### src/rtl/stoch_pkg.sv
// Shared types and helpers for the stochastic-computing blocks.
// Holds the SNG state enum, default LFSR taps and the stream length.
package stoch_pkg;

  typedef enum logic {
    IDLE,
    RUN
  } state_e;

  // Maximal-length Galois feedback masks for the widths in use
  function automatic logic [31:0] default_taps(input int w);
    case (w)
      4:       return 32'h9;
      10:      return 32'h204;
      default: return 32'hB8;
    endcase
  endfunction

  function automatic int stream_len(input int w);
    return (1 << w) - 1;
  endfunction

endpackage

### src/rtl/sc_lfsr.sv
// W-bit Galois LFSR with synchronous load, advance enable
// and a guard that turns an all-zero seed into 1.
module sc_lfsr #(
  parameter int             W    = 8,
  parameter logic [W-1:0]   TAPS = 8'hB8,
  parameter logic [W-1:0]   SEED = 8'h01
) (
  input  logic         clk_i,
  input  logic         rst_ni,
  input  logic         load_i,
  input  logic         adv_i,
  output logic [W-1:0] lfsr_o
);

  localparam logic [W-1:0] SEED_NZ =
    (SEED == '0) ? W'(1) : SEED;

  logic [W-1:0] lfsr_q, lfsr_d;

  always_comb begin
    lfsr_d = lfsr_q;
    if (load_i)
      lfsr_d = SEED_NZ;
    else if (adv_i)
      lfsr_d = (lfsr_q >> 1) ^
               (lfsr_q[0] ? TAPS : '0);
  end

  always_ff @(posedge clk_i or negedge rst_ni) begin
    if (!rst_ni)
      lfsr_q <= SEED_NZ;
    else
      lfsr_q <= lfsr_d;
  end

  assign lfsr_o = lfsr_q;

endmodule

### src/rtl/sng_encoder.sv
// Binary-to-stochastic encoder: one LFSR period per value,
// with exactly v ones among the 2^W-1 emitted bits.
module sng_encoder
  import stoch_pkg::*;
#(
  parameter int           W    = 8,
  parameter logic [W-1:0] TAPS = W'(default_taps(W)),
  parameter logic [W-1:0] SEED = W'(1)
) (
  input  logic         clk,
  input  logic         rst,
  input  logic         in_valid,
  output logic         in_ready,
  input  logic [W-1:0] in_data,
  input  logic         en,
  output logic         bit_out,
  output logic         bit_valid,
  output logic         last,
  output logic         busy
);

  localparam logic [W-1:0] LAST_CNT =
    W'(stream_len(W) - 1);

  state_e       state_q, state_d;
  logic [W-1:0] cnt_q, cnt_d;
  logic [W-1:0] val_q, val_d;
  logic [W-1:0] lfsr;
  logic         bit_q, bit_d;
  logic         bv_q, bv_d;
  logic         last_q, last_d;
  logic         load, adv;
  logic         fin;

  sc_lfsr #(
    .W    (W),
    .TAPS (TAPS),
    .SEED (SEED)
  ) u_lfsr (
    .clk_i  (clk),
    .rst_ni (rst),
    .load_i (load),
    .adv_i  (adv),
    .lfsr_o (lfsr)
  );

  assign fin = (cnt_q == LAST_CNT);

  always_comb begin
    state_d = state_q;
    cnt_d   = cnt_q;
    val_d   = val_q;
    bit_d   = bit_q;
    bv_d    = 1'b0;
    last_d  = 1'b0;
    load    = 1'b0;
    adv     = 1'b0;
    unique case (state_q)
      IDLE: begin
        if (in_valid) begin
          load    = 1'b1;
          val_d   = in_data;
          cnt_d   = '0;
          state_d = RUN;
        end
      end
      RUN: begin
        if (en) begin
          bit_d  = (lfsr <= val_q);
          bv_d   = 1'b1;
          last_d = fin;
          adv    = 1'b1;
          cnt_d  = cnt_q + W'(1);
          if (fin) begin
            cnt_d   = '0;
            state_d = IDLE;
          end
        end
      end
    endcase
  end

  always_ff @(posedge clk or negedge rst) begin
    if (!rst) begin
      state_q <= IDLE;
      cnt_q   <= '0;
      val_q   <= '0;
      bit_q   <= 1'b0;
      bv_q    <= 1'b0;
      last_q  <= 1'b0;
    end else begin
      state_q <= state_d;
      cnt_q   <= cnt_d;
      val_q   <= val_d;
      bit_q   <= bit_d;
      bv_q    <= bv_d;
      last_q  <= last_d;
    end
  end

  assign in_ready  = (state_q == IDLE);
  assign busy      = (state_q == RUN);
  assign bit_out   = bit_q;
  assign bit_valid = bv_q;
  assign last      = last_q;

endmodule

### config.mk
export PLATFORM = asap7
export DESIGN_NAME = sng_encoder
export DESIGN_NICKNAME = d
export VERILOG_FILES = /design/src/rtl/stoch_pkg.sv /design/src/rtl/sc_lfsr.sv /design/src/rtl/sng_encoder.sv
export SDC_FILE = /design/constraint.sdc
export NUM_CORES = 1
export LEC_CHECK = 0
export ABC_AREA = 1
export BUFFER_PORTS_ARGS = -buffer_cell BUFx4_ASAP7_75t_R
export CORE_MARGIN = 2.5
export CORE_UTILIZATION = 59
export CORNER = WC
export CTS_CLUSTER_DIAMETER = 10
export DETAILED_ROUTE_END_ITERATION = 16
export PLACE_DENSITY = 0.79
export SLEW_MARGIN = 20
export SYNTH_ARGS = -nofsm -noshare
export SYNTH_HDL_FRONTEND = slang
export SYNTH_SLANG_ARGS = --single-unit
### constraint.sdc
# times in ps, capacitances in fF
create_clock -name clk -period 520 [get_ports clk]
set_clock_uncertainty 15 [all_clocks]
set_input_delay 78 -clock clk [delete_from_list [all_inputs] [get_ports clk]]
set_output_delay 78 -clock clk [all_outputs]
set_load 1 [all_outputs]
==> results of run 1 <==
-- logic make-up (layout without fill, tap and decap cells) --
kind of cell           count (synthesis)  count (layout)  share of synthesized area [%]
AO/OA/AOI/OAI                         36              36                          16.70
XOR/XNOR                              13              13                          8.807
buffers and inverters                 34              44                          9.113
flip-flops                            28              28                          44.53
other                                  1              28                         0.1835
AND/OR/NAND/NOR                       49              49                          20.67
-- stage by stage --
stage          hold WS (ps)  cells  power (mW)  utilization (%)  worst slack [ps]
3_5_place_dp          78.38    238      0.1409            71.68             111.2
5_1_grt               7.845    242      0.1638            72.46             77.27
3_3_place_gp          77.96    238      0.1391            71.68             118.4
2_1_floorplan         20.16    188      0.1399                -             130.4
6_report              13.86    242      0.1578            72.46             94.50
4_1_cts               13.09    242      0.1583            72.46             92.29
-- metal layers --
| layer | vias up | share of wire [%] | global-route usage [%] | wire, um |
|---|---|---|---|---|
| M1 | 553 | - | - | - |
| M2 | 782 | 36 | 8.555 | 134 |
| M3 | 92 | 48 | 7.025 | 180 |
| M4 | 10 | 13 | 1.619 | 48 |
| M5 | 0 | 3.4 | 1.297 | 13 |
| M6 | 0 | 0 | 0 | 0 |
| M7 | - | 0 | 0 | 0 |
-- layout by cell type (no fill, tap or decap), drive strengths merged --
cell type  instances
OAI22              2
AO22               1
BUF               21
XOR2              13
AND3               3
AO32               7
TIEHI             28
DFFASRHQN         28
NOR3               1
AOI22              1
OAI21              7
AND2               5
NAND3              2
NOR2              27
NAND2             11
INV               23
AO21              11
AOI21              7
-- cell usage after synthesis (all sizes together) --
cell type,number
INV,23
AO21,11
NOR3,1
BUF,11
AOI22,1
AO22,1
AND2,5
OAI22,2
NAND2,11
DFFASRHQN,28
OAI21,7
AOI21,7
AND3,3
TIEHI,1
NAND3,2
NOR2,27
XOR2,13
AO32,7
-- flip-flops by register name, summed over array words and instances (netlist names) --
name	cells
u_lfsr.lfsr_o	8
last	1
cnt_q	8
val_q	8
bit_valid	1
busy	1
bit_out	1
-- final cells by class --
class                           instances  area [sq um]  area share [%]
Tie cell                               28         1.225           4.504
Clock buffer                            3        0.2187          0.8043
Tap cell                               44         1.283           4.718
Inverter                               23         1.064           3.914
Timing Repair Buffer                   18         1.779           6.542
Multi-Input combinational cell         98         11.01           40.48
Sequential cell                        28         10.61           39.03
-- power by group through the flow --
| stage | Sequential, mW | Clock [mW] | Combinational, mW |
|---|---|---|---|
| 2_1_floorplan | 0.0759 | 0 | 0.0640 |
| 3_3_place_gp | 0.0777 | 0 | 0.0614 |
| 3_5_place_dp | 0.0784 | 0 | 0.0626 |
| 4_1_cts | 0.0769 | 0.0186 | 0.0629 |
| 5_1_grt | 0.0780 | 0.0202 | 0.0656 |
| 6_report | 0.0768 | 0.0180 | 0.0629 |
-- worst max-delay path by stage --
stage	slack, ps	end	cells past startpoint	from
after detailed placement	111	cnt_q[4]$_DFFE_PN0P_	4	busy$_DFF_PN0_
after CTS	92	busy	2	busy$_DFF_PN0_
after global placement	118	cnt_q[4]$_DFFE_PN0P_	4	busy$_DFF_PN0_
final	94	busy	2	busy$_DFF_PN0_
after global routing	77	busy	2	busy$_DFF_PN0_
after floorplan	130	cnt_q[2]$_DFFE_PN0P_	7	busy$_DFF_PN0_
==> run metrics, run 1 <==
status=finished, final reports clean; nets@finish=212; f_max=2.350 GHz; Max stage delay cell, worst path=DFFASRHQNx1; DRC=0; First-pass DRT Iterations=3; Worst VDD drop=0.002364 V; cell area after layout=27.19 sq um; Tot GR Track Use=3.782%; Max stage delay on crit path=136 ps; post-CTS setup buffers=0; IO buf count=16; Clock Tree Buf Depth=2; Num CTS Buffers=3; CTS root buf=BUFx2; Gate power share=39.9%; initial DRC count=52; WS Path Type=reg -> out; Post-Syn Instances=161; vias per cell=5.938; sequential area share after synthesis=44.53%; synthesized area=23.84 sq um; area leader, netlist=DFFASRHQNx1; largest net degree at the start of global routing=29; Fillers=204; Starting Density=63.52%; final worst path period share=81.83%; slew margin rel.=62.25%; leakage power=260.4 nW; sw frac=35.98%; Worst Path Buf+Inv=2; kind of cell adding the most delay to the critical path=flip-flops; share of layout cells above drive strength 1=23.23%; CTS H-tree lvls=1; total gr overflow=0; first-pass GRT wire length=630 um; dominant cells by area after synthesis=DFFASRHQNx1 45%, NOR2x1 8.4%, XOR2x2 8.1%, AO21x1 4.0%, INVx1 3.9%; Sinks on Clock Net=28; Area after DPL=26.90 sq um; Core Footprint=37.53 sq um; cells along the critical path=INVx1 -> BUFx4; power share of the sequential group=48.7%; post_cts resized=0; DP HPWL=310.7 um; Final ANT Viol Nets=0; RSZ-0062 raised after global routing=false; Area Growth Syn to Fin=14.07%; Slew @ Worst Pin=120.8 ps; synthesized flop and latch total=28; CTS tree=built; required time worst endpoint=427 ps; Setup-failing EPs final=0; Hold Crit Class=in -> async; Critical Path Source Type=flip-flop; Die H=11.36 um; Synth cell types=27; CTS clock-pin slew for the worst setup and hold paths=65 ps; critical path arrival=333 ps; maxcap violations=0; Int Power=0.1008 mW; final setup TNS=0 ps; RR Endpoint=cnt_q[4]$_DFFE_PN0P_; vias in the first global route=1382; CP endpoint kind=output pin; P per Cell Area=5803 mW/mm^2; routed length per instance=1.558 um; die area=129.0 sq um; Final Slew Violations=0; final wirelength=377 um; Antenna Cells=0; Via Count=1437; Max FO, Critical Path=8; Critical R2R Launch=busy$_DFF_PN0_; gpl congestion=0.4894; Tmin final=425.5 ps; Worst-Skew Late Latency=74 ps; Worst Reg2Reg Path Length in Cells=4; Site Rows=22; Synth top area share=44.53%; FF-to-FF setup slack=109 ps; yosys warns=1; clock share of power=11.4%; sw power=0.05677 mW; Mean Syn Cell Area=0.1481 sq um; I/O Pins=17; Final Hold Viols=0; chip width=11.36 um; Post-CTS Hold Buffers=1
No activity file was read; power rests on OpenSTA's default activity.
==> inputs of run 2 (changes only) <==
--- a/config.mk
+++ b/config.mk
@@ -8,11 +8,11 @@
 export ABC_AREA = 1
 export BUFFER_PORTS_ARGS = -buffer_cell BUFx4_ASAP7_75t_R
 export CORE_MARGIN = 2.5
-export CORE_UTILIZATION = 59
+export CORE_UTILIZATION = 53
 export CORNER = WC
 export CTS_CLUSTER_DIAMETER = 10
 export DETAILED_ROUTE_END_ITERATION = 16
-export PLACE_DENSITY = 0.79
+export PLACE_DENSITY = 0.75
 export SLEW_MARGIN = 20
 export SYNTH_ARGS = -nofsm -noshare
 export SYNTH_HDL_FRONTEND = slang
==> constraint.sdc (replaced) <==
# times in ps, capacitances in fF
create_clock -name clk -period 389 [get_ports clk]
set_clock_uncertainty 15 [all_clocks]
set_input_delay 58.35 -clock clk [delete_from_list [all_inputs] [get_ports clk]]
set_output_delay 58.35 -clock clk [all_outputs]
set_load 1 [all_outputs]
==> run 2 against run 1 <==
  * Clock-buffer cell count increased by 1
  * Global-route usage is 0.26 points lower
  * Hold slack worse by 5.2 ps
  * Via count rose by 3.6%
  * Wire length rose by 4.2%
  * First-iteration DRC count down 60%
  * Utilization shrank 5.1 points
  * Largest power group unchanged
==> run metrics, run 2 (synthesis gave the netlist of run 1 again) <==
CTS tree=built; Site Rows=24; status=finished, final reports clean; initial DRC count=21; f_max=2.664 GHz; power share of the sequential group=44.2%; routed length per instance=1.472 um; Int Power=0.1457 mW; required time worst endpoint=433 ps; Max stage delay cell, worst path=DFFASRHQNx1; maxcap violations=0; Worst-Skew Late Latency=78 ps; I/O Pins=17; final core utilization=67.34%; leakage power=286.4 nW; P per Cell Area=7748 mW/mm^2; final setup TNS=0 ps; critical path arrival=419 ps; vias in the first global route=1386; M4 routed wirelength=41 um; Tot GR Track Use=3.526%; Via Count=1489; largest net degree at the start of global routing=28; chip width=11.71 um; slew margin rel.=42.34%; Crit path top cell by count=NOR2x2; first-pass GRT wire length=633 um; Final ANT Viol Nets=0; Area Growth Syn to Fin=21.59%; share of layout cells above drive strength 1=31.05%; Fillers=225; Final Hold Viols=0; Core Footprint=43.04 sq um; vias per cell=5.577; IO buf count=16; CP endpoint kind=flip-flop; RSZ-0062 raised after global routing=false; Num CTS Buffers=3; Sinks on Clock Net=28; sw frac=35.01%; Gate power share=41.4%; Max stage delay on crit path=132 ps; Critical path origin=cnt_q[0]$_DFFE_PN0P_; Die H=11.71 um; Final Slew Violations=0; Setup-failing EPs final=0; Critical R2R Launch=cnt_q[0]$_DFFE_PN0P_; die area=137.0 sq um; Slew @ Worst Pin=184.5 ps; Max FO, Critical Path=4; First-pass DRT Iterations=3; Antenna Cells=0; M2 wire length=150 um; final worst path period share=96.51%; DRC=0; WS Path Type=reg -> reg; Worst VDD drop=0.001852 V; final wirelength=393 um; Hold Crit Class=in -> async; DP HPWL=310.1 um; most frequent cells in the layout=28 x DFFASRHQNx1, 28 x TIEHIx1, 24 x BUFx2; CTS root buf=BUFx2; sw power=0.07861 mW; Critical Path Source Type=flip-flop; Clock Tree Buf Depth=2; Tmin final=375.4 ps; Starting Density=55.39%; wire length on M3=188 um; clock share of power=14.4%; gpl congestion=0.4888; cells along the critical path=NOR2x2 -> NAND2x1 -> NOR3x1 -> NAND3x1 -> OAI21x1 -> NOR2x2; total gr overflow=0; CTS clock-pin slew for the worst setup and hold paths=69 ps; CTS H-tree lvls=1; nets@finish=232
-- run 2: cell types whose count changed in the layout (fill, tap and decap cells not counted), sizes merged --
cell and change:
BUF +21
-- run 2: per-layer routing --
metal	part of all wire, %	GRT usage, %	vias up
M1	-	-	594
M2	38	7.879	810
M3	48	6.791	72
M4	10	1.316	13
M5	3.3	1.165	0
M6	0	0	0
M7	0	0	-
-- run 2: stage by stage --
step	instance area, sq um	cells	setup slack, ps	total power, mW	hold slack (ps)
floorplan	25.02	188	1.237	0.1870	0.5076
CTS	28.81	265	0.4217	0.2250	5.306
global placement	27.45	248	24.99	0.1898	70.21
finish	28.99	267	13.59	0.2246	8.696
global route	28.99	267	0.2788	0.2330	3.346
detailed placement	27.45	248	15.08	0.1920	70.34
-- run 2: critical path: cells and delay by family, from the launching register on --
| family | cells | cell delay, ps |
|---|---|---|
| compound gates | 1 | 27 |
| simple gates | 5 | 184 |
| flops | 1 | 132 |
-- run 2: area by class of cell --
class	count	area, sq um	share of cell area [%]
flip-flops and latches	28	10.61	36.62
tie cells	28	1.225	4.225
well taps	48	1.400	4.829
repair buffers	38	3.251	11.22
multi-input cells	98	11.01	37.98
clock buffers	4	0.3937	1.358
inverters	23	1.094	3.773
-- run 2: worst paths after layout --
check | endpoint | slack, ps | depth (start not counted)
max in group asynchronous | val_q[3]$_DFFE_PN0P_ | 216 | 5
worst max register to register | cnt_q[7]$_DFFE_PN0P_ | 14 | 6
min in group clk | u_lfsr.lfsr_o[5]$_DFFE_PN0P_ | 10 | 2
worst max-delay path | cnt_q[7]$_DFFE_PN0P_ | 14 | 6
worst min-delay path | u_lfsr.lfsr_o[0]$_DFFE_PN1P_ | 9 | 4
worst min register to register | cnt_q[6]$_DFFE_PN0P_ | 80 | 1
-- run 2: timing repair --
item | CTS | global route
endpoints found under the hold margin | 37 | 0
pin swaps | 0 | 1
setup buffers | 0 | 2
hold buffers | 13 | 0
endpoints found under the setup margin | 1 | 3
resized for setup | 1 | 2
-- run 2: power groups by stage --
| stage | combinational, mW | clock, mW | sequential (mW) |
|---|---|---|---|
| floorplan | 0.0856 | 0 | 0.101 |
| global placement | 0.0892 | 0 | 0.101 |
| detailed placement | 0.0907 | 0 | 0.101 |
| CTS | 0.0928 | 0.0328 | 0.0994 |
| global route | 0.0971 | 0.0351 | 0.101 |
| finish | 0.0930 | 0.0323 | 0.0993 |
